## src/rtl/regfile_writeback.sv

```systemverilog
// regfile_writeback: in-order write-back queue in front of an 8x8 register file.
// Accepts results over valid/ready, drains one entry per cycle onto the
// regfile write port, and forwards still-queued results to both read ports.
// Optional feature macro: REGFILE_WB_R0_ZERO_EN (register 0 hard-wired to zero).
module regfile_writeback #(
  parameter int unsigned DATA_W = 8,
  parameter int unsigned ADDR_W = 3,
  parameter int unsigned DEPTH  = 2
) (
  input  logic                    clk,
  input  logic                    reset,
  input  logic                    res_valid,
  output logic                    res_ready,
  input  logic [ADDR_W-1:0]       res_addr,
  input  logic [DATA_W-1:0]       res_data,
  input  logic                    wr_stall,
  output logic                    we,
  output logic [ADDR_W-1:0]       w_addr,
  output logic [DATA_W-1:0]       w_data,
  input  logic [ADDR_W-1:0]       q_addr_a,
  input  logic [ADDR_W-1:0]       q_addr_b,
  input  logic [DATA_W-1:0]       rf_data_a,
  input  logic [DATA_W-1:0]       rf_data_b,
  output logic [DATA_W-1:0]       fwd_data_a,
  output logic [DATA_W-1:0]       fwd_data_b,
  output logic [$clog2(DEPTH):0]  pending
);

  localparam int unsigned PTR_W = $clog2(DEPTH);
  localparam int unsigned CNT_W = PTR_W + 1;

  logic [ADDR_W-1:0] addr_mem [DEPTH];
  logic [DATA_W-1:0] data_mem [DEPTH];
  logic [PTR_W-1:0]  wr_ptr;
  logic [PTR_W-1:0]  rd_ptr;
  logic              full;
  logic              empty;
  logic              push;
  logic              push_en;
  logic              pop;

  assign full      = (pending == CNT_W'(DEPTH));
  assign empty     = (pending == '0);
  assign res_ready = !full;
  assign push      = res_valid && res_ready;
`ifdef REGFILE_WB_R0_ZERO_EN
  // Writes to register 0 are consumed but dropped.
  assign push_en   = push && (res_addr != '0);
`else
  assign push_en   = push;
`endif
  assign we        = !empty && !wr_stall;
  assign pop       = we;
  assign w_addr    = empty ? '0 : addr_mem[rd_ptr];
  assign w_data    = empty ? '0 : data_mem[rd_ptr];

  // Queue pointers and occupancy; reset discards every queued entry.
  always_ff @(posedge clk or posedge reset) begin
    if (reset) begin
      wr_ptr  <= '0;
      rd_ptr  <= '0;
      pending <= '0;
    end else begin
      if (push_en) wr_ptr <= wr_ptr + PTR_W'(1);
      if (pop)     rd_ptr <= rd_ptr + PTR_W'(1);
      pending <= pending + CNT_W'(push_en) - CNT_W'(pop);
    end
  end

  // Entry storage; contents are only meaningful between rd_ptr and wr_ptr.
  always_ff @(posedge clk) begin
    if (push_en) begin
      addr_mem[wr_ptr] <= res_addr;
      data_mem[wr_ptr] <= res_data;
    end
  end

  // Forwarding: walk oldest to newest so the newest matching entry wins.
  always_comb begin
    fwd_data_a = rf_data_a;
    fwd_data_b = rf_data_b;
    for (int unsigned i = 0; i < DEPTH; i++) begin
      if (CNT_W'(i) < pending) begin
        if (addr_mem[rd_ptr + PTR_W'(i)] == q_addr_a) fwd_data_a = data_mem[rd_ptr + PTR_W'(i)];
        if (addr_mem[rd_ptr + PTR_W'(i)] == q_addr_b) fwd_data_b = data_mem[rd_ptr + PTR_W'(i)];
      end
    end
`ifdef REGFILE_WB_R0_ZERO_EN
    if (q_addr_a == '0) fwd_data_a = '0;
    if (q_addr_b == '0) fwd_data_b = '0;
`endif
  end

endmodule

```

## config.mk

```make
export PLATFORM = asap7
export DESIGN_NAME = regfile_writeback
export DESIGN_NICKNAME = d
export VERILOG_FILES = /design/src/rtl/regfile_writeback.sv
export SDC_FILE = /design/constraint.sdc
export NUM_CORES = 1
export LEC_CHECK = 0
export BUFFER_PORTS_ARGS = -buffer_cell BUFx2_ASAP7_75t_R
export CAP_MARGIN = 25
export CORE_MARGIN = 2
export CORE_UTILIZATION = 57
export CORNER = TC
export CTS_BUF_LIST = BUFx8_ASAP7_75t_R BUFx16f_ASAP7_75t_R
export CTS_CLUSTER_DIAMETER = 40
export DETAILED_ROUTE_END_ITERATION = 6
export MAX_ROUTING_LAYER = M5
export PLACE_DENSITY = 0.88
export SLEW_MARGIN = 20
export SYNTH_ARGS = -nofsm -noshare
export SYNTH_HDL_FRONTEND = slang
export SYNTH_SLANG_ARGS = --single-unit
```

## constraint.sdc

```tcl
# times in ps, capacitances in fF
create_clock -name clk -period 1050 [get_ports clk]
set_input_delay 157.5 -clock clk [delete_from_list [all_inputs] [get_ports clk]]
set_output_delay 157.5 -clock clk [all_outputs]
set_load 3 [all_outputs]
```

After elaboration in Yosys (flattened, before gate mapping)
Memories as Yosys holds them, arrays and structs flattened.
Index checks and enable logic that the tools add are counted.

word-level totals
  register bits = 4
  latch bits = 0
  memory bits (writable) = 22
  ROM bits = 0
  input port bits = 37
  logic and storage cells = 34
  memories kept = 2

memories
  memory    depth  width  rd ports  clocked after memory_dff  wr ports  line  RTL
  data_mem  2      8      2         0                         1         33    logic [DATA_W-1:0] data_mem [DEPTH];
  addr_mem  2      3      2         0                         1         32    logic [ADDR_W-1:0] addr_mem [DEPTH];

cells by class
  add/sub/neg operators = 4
  multipliers = 0
  divide/modulo/power cells = 0
  magnitude comparators = 2
  equal/unequal tests = 5
  shifts and indexed selects = 0
  multiplexer cells = 12
  bitwise logic cells = 0
  reduce and logical (&&, ||, !) cells = 6

operator list
  cell                                                                 number
  8-bit two-way mux                                                    9
  3-bit == test                                                        4
  1-bit by 2-bit < comparator with 1-bit output, first input constant  2
  1-bit logical NOT                                                    3
  3-bit two-way mux                                                    1
  1-bit adder, second input constant                                   2
  2-bit by 1-bit adder with 2-bit output                               1
  2-bit == test, second input constant                                 1
  1-bit logical AND                                                    2
  2-bit logical NOT                                                    1
  1-bit two-way mux                                                    2
  2-bit by 1-bit subtractor with 2-bit output                          1

Depth between registers and ports, before layout
Gate-level depths: netlist (run 1).
An unclocked memory read counts as a cell.

  depth after elaboration = 6
  depth in mapped cells = 8
  mapped depth without buffers = 7

Worst setup path before layout (run 1)
No wires, ideal clock.

  kind = input port to output port
  start = in q_addr_a[1]
  end = out fwd_data_a[2]
  data arrival time = 331.3 ps
  required time = 892.5 ps
  setup slack = 561.2 ps
  stages = 5
  buffers on the path = 0
  cell sequence = XOR2x1 AND4x2 NOR3x2 AO21x2 AO222x2

on the way
  longest elaborated chain between the ends = 5
  elaborated cells between the ends (all ways) = 6

ends and longest elaborated chain
  what                   line  RTL
  start: declaration     20    input logic [ADDR_W-1:0] q_addr_a,
  3-bit == test          84    if (addr_mem[rd_ptr + PTR_W'(i)] == q_addr_a) fwd_data_a = data_mem[rd_ptr + PTR_W'(i)];
  8-bit two-way mux      84
  8-bit two-way mux      83    if (CNT_W'(i) < pending) begin
  8-bit two-way mux      84
  8-bit two-way mux (*)  83
  end: declaration       24    output logic [DATA_W-1:0] fwd_data_a,

Every way passes the cells marked *; elsewhere a longest branch is shown, timed or not.

Worst setup path after layout (run 1)
  start = reg rd_ptr
  end = out fwd_data_a[3]

on the way
  longest elaborated chain between the ends = 6
  elaborated cells between the ends (all ways) = 9

ends and longest elaborated chain
  what                      line  RTL
  start: declaration        35    logic [PTR_W-1:0] rd_ptr;
  start signal: assignment  65    if (pop) rd_ptr <= rd_ptr + PTR_W'(1);
  memory 2 x 3 bit          n/a
  3-bit == test             84
  8-bit two-way mux         84
  8-bit two-way mux         83
  8-bit two-way mux         84
  8-bit two-way mux (*)     83

Marked as above.

==> results of run 1 <==
layout make-up:
type                    count  share of cell area, %
multi-input cells         172                   52.5
well taps                  50                   4.18
inverters                  25                   3.26
clock buffers               4                   2.00
tie cells                   4                  0.501
repair buffers             69                   14.8
flip-flops and latches     26                   22.7
synthesized netlist by cell type (all sizes together):
| library cell | number |
|---|---|
| OR4 | 1 |
| AND2 | 19 |
| AO21 | 34 |
| DFFHQN | 22 |
| NOR2 | 15 |
| OA211 | 5 |
| DFFASRHQN | 4 |
| AND4 | 2 |
| AND3 | 18 |
| AO222 | 5 |
| BUF | 9 |
| AND5 | 3 |
| TIEHI | 1 |
| AOI21 | 2 |
| AO221 | 11 |
| OA21 | 17 |
| OR3 | 1 |
| AO32 | 1 |
| NOR3 | 1 |
| INV | 25 |
| OR5 | 1 |
| NAND2 | 20 |
| XOR2 | 11 |
| XNOR2 | 5 |
cells in the final DEF, fill, tap and decap left out, drive strengths merged:
master | netlist | layout
AND3 | 18 | 18
OR4 | 1 | 1
DFFHQN | 22 | 22
AO221 | 11 | 11
OR3 | 1 | 1
AND5 | 3 | 3
XOR2 | 11 | 11
XNOR2 | 5 | 5
TIEHI | 1 | 4
AO32 | 1 | 1
OR5 | 1 | 1
BUF | 9 | 73
AND2 | 19 | 19
NOR2 | 15 | 15
OA21 | 17 | 17
INV | 25 | 25
AOI21 | 2 | 2
AND4 | 2 | 2
NOR3 | 1 | 1
AO21 | 34 | 34
DFFASRHQN | 4 | 4
AO222 | 5 | 5
NAND2 | 20 | 20
OA211 | 5 | 5
metal layers:
| layer | vias to the layer above | part of all wire, % |
|---|---|---|
| M3 | 157 | 43 |
| M7 | - | 0 |
| M2 | 1239 | 40 |
| M4 | 45 | 8.3 |
| M6 | 0 | 0 |
| M5 | 0 | 8.4 |
| M1 | 944 | - |
logic make-up (layout without fill, tap and decap cells):
family	after synthesis	in the layout	synth area share (%)
buffers and inverters	34	98	6.86
xor gates and xnor gates	16	16	9.24
AOI/OAI and AO/OA	75	75	29.2
other	1	4	0.155
and+or+nand+nor	81	81	26.5
DFF	26	26	28.1
stage by stage:
step,cells,hold slack (ps)
floorplan,236,67.2
global placement,344,70.4
detailed placement,344,70.9
CTS,348,71.5
global route,350,74.0
finish,350,72.2
power breakdown:
part	switching [mW]	total, mW	leakage (nW)	internal [mW]
logic	0.0836	0.162	21.5	0.0779
registers	0.0143	0.0687	5.73	0.0544
clock network	0.00834	0.0213	0.955	0.0129
total	0.106	0.252	28.1	0.145
how the worst min path moves through the flow:
stage	end	slack (ps)	cells past startpoint
after floorplan	addr_mem[0][1]$_DFFE_PP_	67	2
after global placement	addr_mem[0][0]$_DFFE_PP_	70	2
after detailed placement	addr_mem[0][2]$_DFFE_PP_	71	2
after CTS	addr_mem[0][0]$_DFFE_PP_	72	2
after global routing	addr_mem[0][2]$_DFFE_PP_	74	2
final	addr_mem[0][1]$_DFFE_PP_	72	2
sequential cells by signal, indices dropped and copies added (netlist names):
name	cells
addr_mem	6
data_mem	16
pending	2
rd_ptr	1
wr_ptr	1
worst max-delay path: cells and delay by family, from the launching register on:
family,cells,cell delay (ps)
compound gates,3,115
flops,1,85
buf+inv,3,81
simple gates,2,76
xor+xnor,1,29
==> flow_summary.ini, run 1 <==
[status]
outcome = completed

[routing]
wl_m3_um = 284
drtPass1Iterations = 4
wl_on_m2_um = 268
drt-initial-drc-count = 63
routed_wl_um = 664
num_vias = 2385
detailroute.wirelength.m4_um = 55
post_route_drc = 0
routed_vias_inst = 6.81
wire_per_inst_um = 1.90
drtAntennaViolNets = 0

[placed_design]
port-buffer-count = 67
dpl.hpwl_um = 567
gp_congestion = 0.659
post_dp_cell_area_um2 = 33.9
dp_worst_setup_slack_ps = 436

[floorplan]
num_io_pins = 68
die_area_um2 = 122
coreArea_um2 = 47.0
starting_density_of_the_core_pct = 60.1
chipHeight_um = 11.0
fp-row-count = 25
die_width_um = 11.0

[yosys]
syn-mean-instance-area_um2 = 0.121
syn_area_um2 = 28.3
synth.ff_latch_count = 26
synthDistinctLibCells = 32
synthesis.instances = 233
synth.top_cells.by_area = DFFHQNx1 23%, AO21x1 9.3%, NAND2x1 6.2%
synth_sequential_area_ratio_pct = 28.1
yosysTopAreaCell = DFFHQNx1
synth_largest_type_area_fraction_pct = 22.7
yosys_warnings = 1

[sta]
max-slew-margin-rel_pct = 64.1
max_clock_freq_mhz = 1680
min_period_over_period_pct = 56.5
totalNegativeSetupSlack_ps = 0
tightestPinTransition_ps = 115
post-route-worst-setup-slack_ps = 456
report.final.slew_viol_count = 0
final_hold_viol_count = 0
final-setup-viol-count = 0
fin_crit_ps = 594
post_route_skew_ps = 2.02
grt_setup_unrepaired = false

[critical_path]
setup.worst_path.class = flip-flop to primary output
critPathRequiredTime_ps = 893
slowest_stage = DFFASRHQNx1
worst-r2r-cell-count = 6
reg2reg_setup_slack_ps = 735
worst_ep_arrival_time_ps = 436
cp_max_fo = 13
timing.critical_path.to_type = primary output
cp-startpoint = rd_ptr$_DFFE_PP0P_
crit_chain = BUFx6f > INVx3 > AO21x1 > XOR2x1 > AND4x2 > NOR3x2 > AO21x1 > AO222x2 > BUFx2
critPathLaunchType = flip-flop
max_stage_delay_ps = 85
capture_point_of_the_worst_reg_to_reg_path = addr_mem[1][0]$_DFFE_PP_
crit_path_end = fwd_data_a[3]
crit_path_frequent_cell = AO21x1
worst_r2r_startpoint = pending[1]$_DFF_PP0_

[global_routing]
grt_max_degree = 34
grt_use_m2_pct = 14.9
wire_length_of_the_first_global_routing_pass_um = 1050
global_route.peak_usage_layer = M2
m3_usage_pct = 11.5
grt_util_all_layers_pct = 8.44
grt_pass1_vias = 2176
grt_use_m4_pct = 1.53
grt-ovfl-total = 0

[clocking]
cts_num_sinks = 26
cts-hold-fix-buffers = 0
cts_setup_buffers = 0
number_of_h_tree_levels = 1
clk-insertion-delay-late_ps = 46
cts.root.buffer_cell = BUFx8
cts_made_buffers = 3
cts.reportedPaths.clkPinSlew_ps = 16
ctsResizeCount = 0
clock_tree_from_tritoncts = done
max-clock-path-buffers = 2

[pwr]
finalPower_uw = 252
power.density_cell_area_mw_per_mm2 = 7200
p_leak_nw = 28.1
worst_ir_drop_vdd_uv = 1600

[final_layout]
share_of_final_layout_standard_cells_stronger_than_drive_strength_1_pct = 48.7
fin_area_um2 = 34.9
sequential_cell_area_um2 = 7.93
layout.core_utilization_pct = 74.3
layout.filler_cells = 265
final_nets = 338
area_delta_synth_final_pct = 23.6
multiInputGateArea_um2 = 18.3
antennaDiodeCount = 0

[worst_hold_path]
hold_path_startpoint = addr_mem[0][1]$_DFFE_PP_
worstHoldPathType = flip-flop to flip-flop

[run]
cap_violations = 0
(Power assumes the default switching activity.)
==> inputs of run 2 (changes only) <==
Settings changed: CORE_UTILIZATION 57 to 48, PLACE_DENSITY 0.88 to 0.8.
Clock period 1050 ps to 518 ps, I/O delays scaled along.
==> run 2 against run 1 <==
- clock power rose by 110%
- clock-buffer cell count did not move
- sequential share of layout area rose by 0.057 points
- critical path type unchanged
- largest cell class unchanged
- critical endpoint unchanged
- non-clock buffer count fell by 1
==> flow_summary.ini, run 2 (synthesized netlist as in run 1, its figures left out) <==
[clocking]
clk-insertion-delay-late_ps = 45
cts_setup_buffers = 0
cts.root.buffer_cell = BUFx8
ctsResizeCount = 0
cts-hold-fix-buffers = 0
cts_num_sinks = 26
number_of_h_tree_levels = 1
max-clock-path-buffers = 2
cts.reportedPaths.clkPinSlew_ps = 17
clock_tree_from_tritoncts = done
cts_made_buffers = 3

[routing]
drtAntennaViolNets = 0
wl_on_m2_um = 273
post_route_drc = 0
routed_wl_um = 685
detailroute.wirelength.m4_um = 77
drtPass1Iterations = 4
num_vias = 2353
routed_vias_inst = 6.67
wl_m3_um = 282
drt-initial-drc-count = 54
wire_per_inst_um = 1.94

[final_layout]
share_of_final_layout_standard_cells_stronger_than_drive_strength_1_pct = 48.5
fin_area_um2 = 34.8
layout.filler_cells = 329
layout.core_utilization_pct = 62.8
area_delta_synth_final_pct = 23.3
final_common_cell = BUFx2
largest_register_ffs = 16
final_nets = 337
reg.largest.list = data_mem: 16 flops, addr_mem: 6 flops, pending: 2 flops
registers.top_by_ff_count = data_mem
layout.cells.most_common_list = 67 x BUFx2, 30 x AO21x1, 23 x INVx1, 22 x DFFHQNx1, 20 x NAND2x1
final_cell_count_no_fill = 353
antennaDiodeCount = 0

[placed_design]
dp_worst_setup_slack_ps = 72.6
port-buffer-count = 67
gp_congestion = 0.648
dpl.hpwl_um = 579
post_dp_cell_area_um2 = 34.1
placed_cells_incl_taps = 349

[floorplan]
chipHeight_um = 11.7
die_area_um2 = 136
die_width_um = 11.7
fp-row-count = 27
num_io_pins = 68
starting_density_of_the_core_pct = 50.9
coreArea_um2 = 55.5

[critical_path]
critPathRequiredTime_ps = 440
timing.critical_path.to_type = primary output
worst_path_dominant_cell_family = compound AO/OA/AOI/OAI gates
crit_chain = INVx3 > AO21x1 > XOR2x1 > AND4x2 > NOR3x2 > AO21x1 > AO222x2 > BUFx2
worst-r2r-cell-count = 6
worst_ep_arrival_time_ps = 420
critPathLaunchType = flip-flop
crit_path_frequent_cell = AO21x1
max_stage_delay_ps = 90
crit_buf_inv = 2
setup.worst_path.class = flip-flop to primary output
slowest_stage = DFFASRHQNx1
worst-path-stages = 8
cp_max_fo = 11

[sta]
report.final.slew_viol_count = 0
max-slew-margin-rel_pct = 63.7
max_clock_freq_mhz = 2010
min_period_over_period_pct = 96.1
totalNegativeSetupSlack_ps = 0
fin_crit_ps = 498
tightestPinTransition_ps = 116
post-route-worst-setup-slack_ps = 20.4
grt_setup_unrepaired = false
whs_ps = 34.5
post_route_skew_ps = 1.66
final-setup-viol-count = 0
final_hold_viol_count = 0

[pwr]
p_leak_nw = 27.8
combinationalPowerShare_pct = 63.7
total_switching_power_uw = 215
p_int_uw = 290
finalPower_uw = 505
power.sequential.fraction_pct = 27.6
worst_ir_drop_vdd_uv = 3380
switching_share_pct = 42.5
power.density_cell_area_mw_per_mm2 = 14500
clock_power_share_pct = 8.7

[global_routing]
grt_use_m4_pct = 2.58
grt_max_degree = 26
m3_usage_pct = 10.1
grt_use_m2_pct = 14.0
wire_length_of_the_first_global_routing_pass_um = 1080
grt-ovfl-total = 0
global_route.peak_usage_layer = M2
grt_pass1_vias = 2205
grt_util_all_layers_pct = 7.78

[status]
outcome = completed

[worst_hold_path]
worstHoldPathType = primary input to asynchronous set/reset pin

[run]
cap_violations = 0
[run 2: layout make-up]
type / count / area (µm²) / share of cell area [%]
clock buffers: 4 / 0.700 / 2.01
flip-flops and latches: 26 / 7.93 / 22.8
tie cells: 4 / 0.175 / 0.502
repair buffers: 68 / 4.97 / 14.3
inverters: 25 / 1.14 / 3.26
well taps: 54 / 1.57 / 4.52
multi-input cells: 172 / 18.3 / 52.7
[run 2: routing by layer]
| layer | part of all wire (%) | up-vias |
|---|---|---|
| M7 | 0 | - |
| M6 | 0 | 0 |
| M5 | 7.4 | 0 |
| M4 | 11 | 43 |
| M3 | 41 | 153 |
| M2 | 40 | 1216 |
| M1 | - | 941 |
[run 2: power groups by stage]
stage / Combinational [mW] / Clock (mW) / Sequential (mW)
floorplan: 0.272 / 0 / 0.134
global placement: 0.321 / 0 / 0.141
detailed placement: 0.323 / 0 / 0.142
CTS: 0.323 / 0.0442 / 0.139
global route: 0.338 / 0.0460 / 0.141
finish: 0.322 / 0.0439 / 0.140
[run 2: final timing paths]
| path | startpoint | end | slack, ps |
|---|---|---|---|
| min in group clk | res_addr[0] | addr_mem[1][0]$_DFFE_PP_ | 56 |
| worst max register to register | pending[1]$_DFF_PP0_ | addr_mem[1][0]$_DFFE_PP_ | 203 |
| worst max-delay path | rd_ptr$_DFFE_PP0P_ | fwd_data_a[3] | 20 |
| worst min register to register | addr_mem[0][1]$_DFFE_PP_ | addr_mem[0][1]$_DFFE_PP_ | 70 |
| worst min-delay path | reset | pending[1]$_DFF_PP0_ | 35 |
| max in group asynchronous | reset | rd_ptr$_DFFE_PP0P_ | 471 |
==> inputs of run 3 (changes only) <==
Settings changed: CORE_UTILIZATION 48 to 53, GPL_ROUTABILITY_DRIVEN set to 0, PLACE_DENSITY 0.8 to 0.83.
Clock period 518 ps to 520 ps, I/O delays scaled along.
==> run 3 against run 2 <==
- worst hold slack worse by 1.3 ps
- sequential share of layout area up 0.11 points
- die area down 6.3%
- cell count down 0.57%
- critical endpoint is now fwd_data_a[6]
- largest power group unchanged
- highest routed layer unchanged
==> flow_summary.ini, run 3 (synthesized netlist as in run 1, its figures left out) <==
[final_layout]
final_common_cell = BUFx2
antennaDiodeCount = 0
final_cell_count_no_fill = 351
area_delta_synth_final_pct = 22.7
layout.filler_cells = 310
layout.core_utilization_pct = 68.3
share_of_final_layout_standard_cells_stronger_than_drive_strength_1_pct = 48.5
registers.top_by_ff_count = data_mem
reg.largest.list = data_mem: 16 flops, addr_mem: 6 flops, pending: 2 flops
layout.cells.most_common_list = 67 x BUFx2, 30 x AO21x1, 23 x INVx1, 22 x DFFHQNx1, 20 x NAND2x1
final_nets = 337
largest_register_ffs = 16

[pwr]
finalPower_uw = 497
worst_ir_drop_vdd_uv = 2980
p_leak_nw = 27.7
power.density_cell_area_mw_per_mm2 = 14300

[sta]
post_route_skew_ps = 1.58
tightestPinTransition_ps = 116
max-slew-margin-rel_pct = 63.7
post-route-worst-setup-slack_ps = 26.2
min_period_over_period_pct = 95.0
totalNegativeSetupSlack_ps = 0
grt_setup_unrepaired = false
report.final.slew_viol_count = 0
fin_crit_ps = 494
max_clock_freq_mhz = 2030
final_hold_viol_count = 0
final-setup-viol-count = 0

[critical_path]
timing.critical_path.to_type = primary output
worst_ep_arrival_time_ps = 416
critPathRequiredTime_ps = 442
worst-r2r-cell-count = 6
crit_path_end = fwd_data_a[6]
reg2reg_setup_slack_ps = 205
slowest_stage = DFFASRHQNx1
capture_point_of_the_worst_reg_to_reg_path = addr_mem[1][1]$_DFFE_PP_
critPathLaunchType = flip-flop
cp_max_fo = 11
crit_path_frequent_cell = AO21x1
max_stage_delay_ps = 89
crit_chain = INVx3 > AO21x1 > XOR2x1 > AND4x2 > NOR3x2 > AO21x1 > AO222x2 > BUFx2
setup.worst_path.class = flip-flop to primary output
worst_r2r_startpoint = pending[1]$_DFF_PP0_
cp-startpoint = rd_ptr$_DFFE_PP0P_

[clocking]
clk-insertion-delay-late_ps = 46
cts_made_buffers = 3
cts-hold-fix-buffers = 0
clock_tree_from_tritoncts = done
cts.reportedPaths.clkPinSlew_ps = 17
number_of_h_tree_levels = 1
ctsResizeCount = 0
max-clock-path-buffers = 2
cts_num_sinks = 26
cts.root.buffer_cell = BUFx8
cts_setup_buffers = 0

[global_routing]
grt_max_degree = 26
grt_util_all_layers_pct = 7.72
grt_pass1_vias = 2155
grt-ovfl-total = 0
wire_length_of_the_first_global_routing_pass_um = 990

[routing]
num_vias = 2300
drtPass1Iterations = 2
post_route_drc = 0
wl_m3_um = 268
wl_on_m2_um = 260
drt-initial-drc-count = 97
wire_per_inst_um = 1.85
routed_wl_um = 649
drtAntennaViolNets = 0
routed_vias_inst = 6.55
detailroute.wirelength.m4_um = 58

[status]
outcome = completed

[floorplan]
chipHeight_um = 11.3
num_io_pins = 68
coreArea_um2 = 50.8
die_width_um = 11.3
die_area_um2 = 128
fp-row-count = 26
starting_density_of_the_core_pct = 55.6

[placed_design]
dp_worst_setup_slack_ps = 77.3
dpl.hpwl_um = 565
placed_cells_incl_taps = 347
port-buffer-count = 67

[run]
cap_violations = 0

[worst_hold_path]
worstHoldPathType = primary input to asynchronous set/reset pin
==> run 3: how the worst min path moves through the flow <==
stage                                to  slack (ps)  cells past startpoint
2_1_floorplan      pending[0]$_DFF_PP0_          65                      1
3_3_place_gp   addr_mem[0][2]$_DFFE_PP_          70                      2
3_5_place_dp   addr_mem[0][2]$_DFFE_PP_          69                      2
4_1_cts              wr_ptr$_DFFE_PP0P_          34                      2
5_1_grt              wr_ptr$_DFFE_PP0P_          35                      2
6_report             wr_ptr$_DFFE_PP0P_          33                      2
==> run 3: cell type report <==
type                       instances  area (µm²)  share of cell area [%]
tie                                4       0.175                   0.505
multi-input combinational        172        18.3                    52.9
clock buffer                       3       0.525                    1.51
timing repair buffer              68        4.97                    14.3
inverter                          25        1.14                    3.28
sequential                        26        7.93                    22.9
clock inverter                     1      0.0729                   0.210
tap                               52        1.52                    4.37
==> run 3: worst max-delay path: cells and delay by family, from the launching register on <==
family	cells	cell delay, ps
compound gates	3	118
flops	1	89
simple gates	2	76
buf+inv	2	56
xor+xnor	1	28
==> run 3: where the power goes <==
part | leakage [nW] | switching (mW) | total (mW) | internal, mW
Combinational | 21.2 | 0.166 | 0.320 | 0.154
Clock | 0.793 | 0.0184 | 0.0389 | 0.0205
Sequential | 5.73 | 0.0290 | 0.139 | 0.110
==> run 3: per-stage QoR <==
stage,hold WS [ps],instance area (µm²)
3_3_place_gp,69.9,34.1
5_1_grt,34.5,34.7
6_report,33.3,34.7
3_5_place_dp,69.4,34.1
4_1_cts,34.2,34.7
2_1_floorplan,65.5,28.4
==> run 3: per-layer routing <==
metal  share of wire, %  up-vias  GRT usage (%)
M1                    -      943              -
M2                   40     1178           13.2
M3                   41      131           10.5
M4                  8.9       48           1.89
M5                  9.6        0           3.53
M6                    0        0              -
M7                    0        -              -
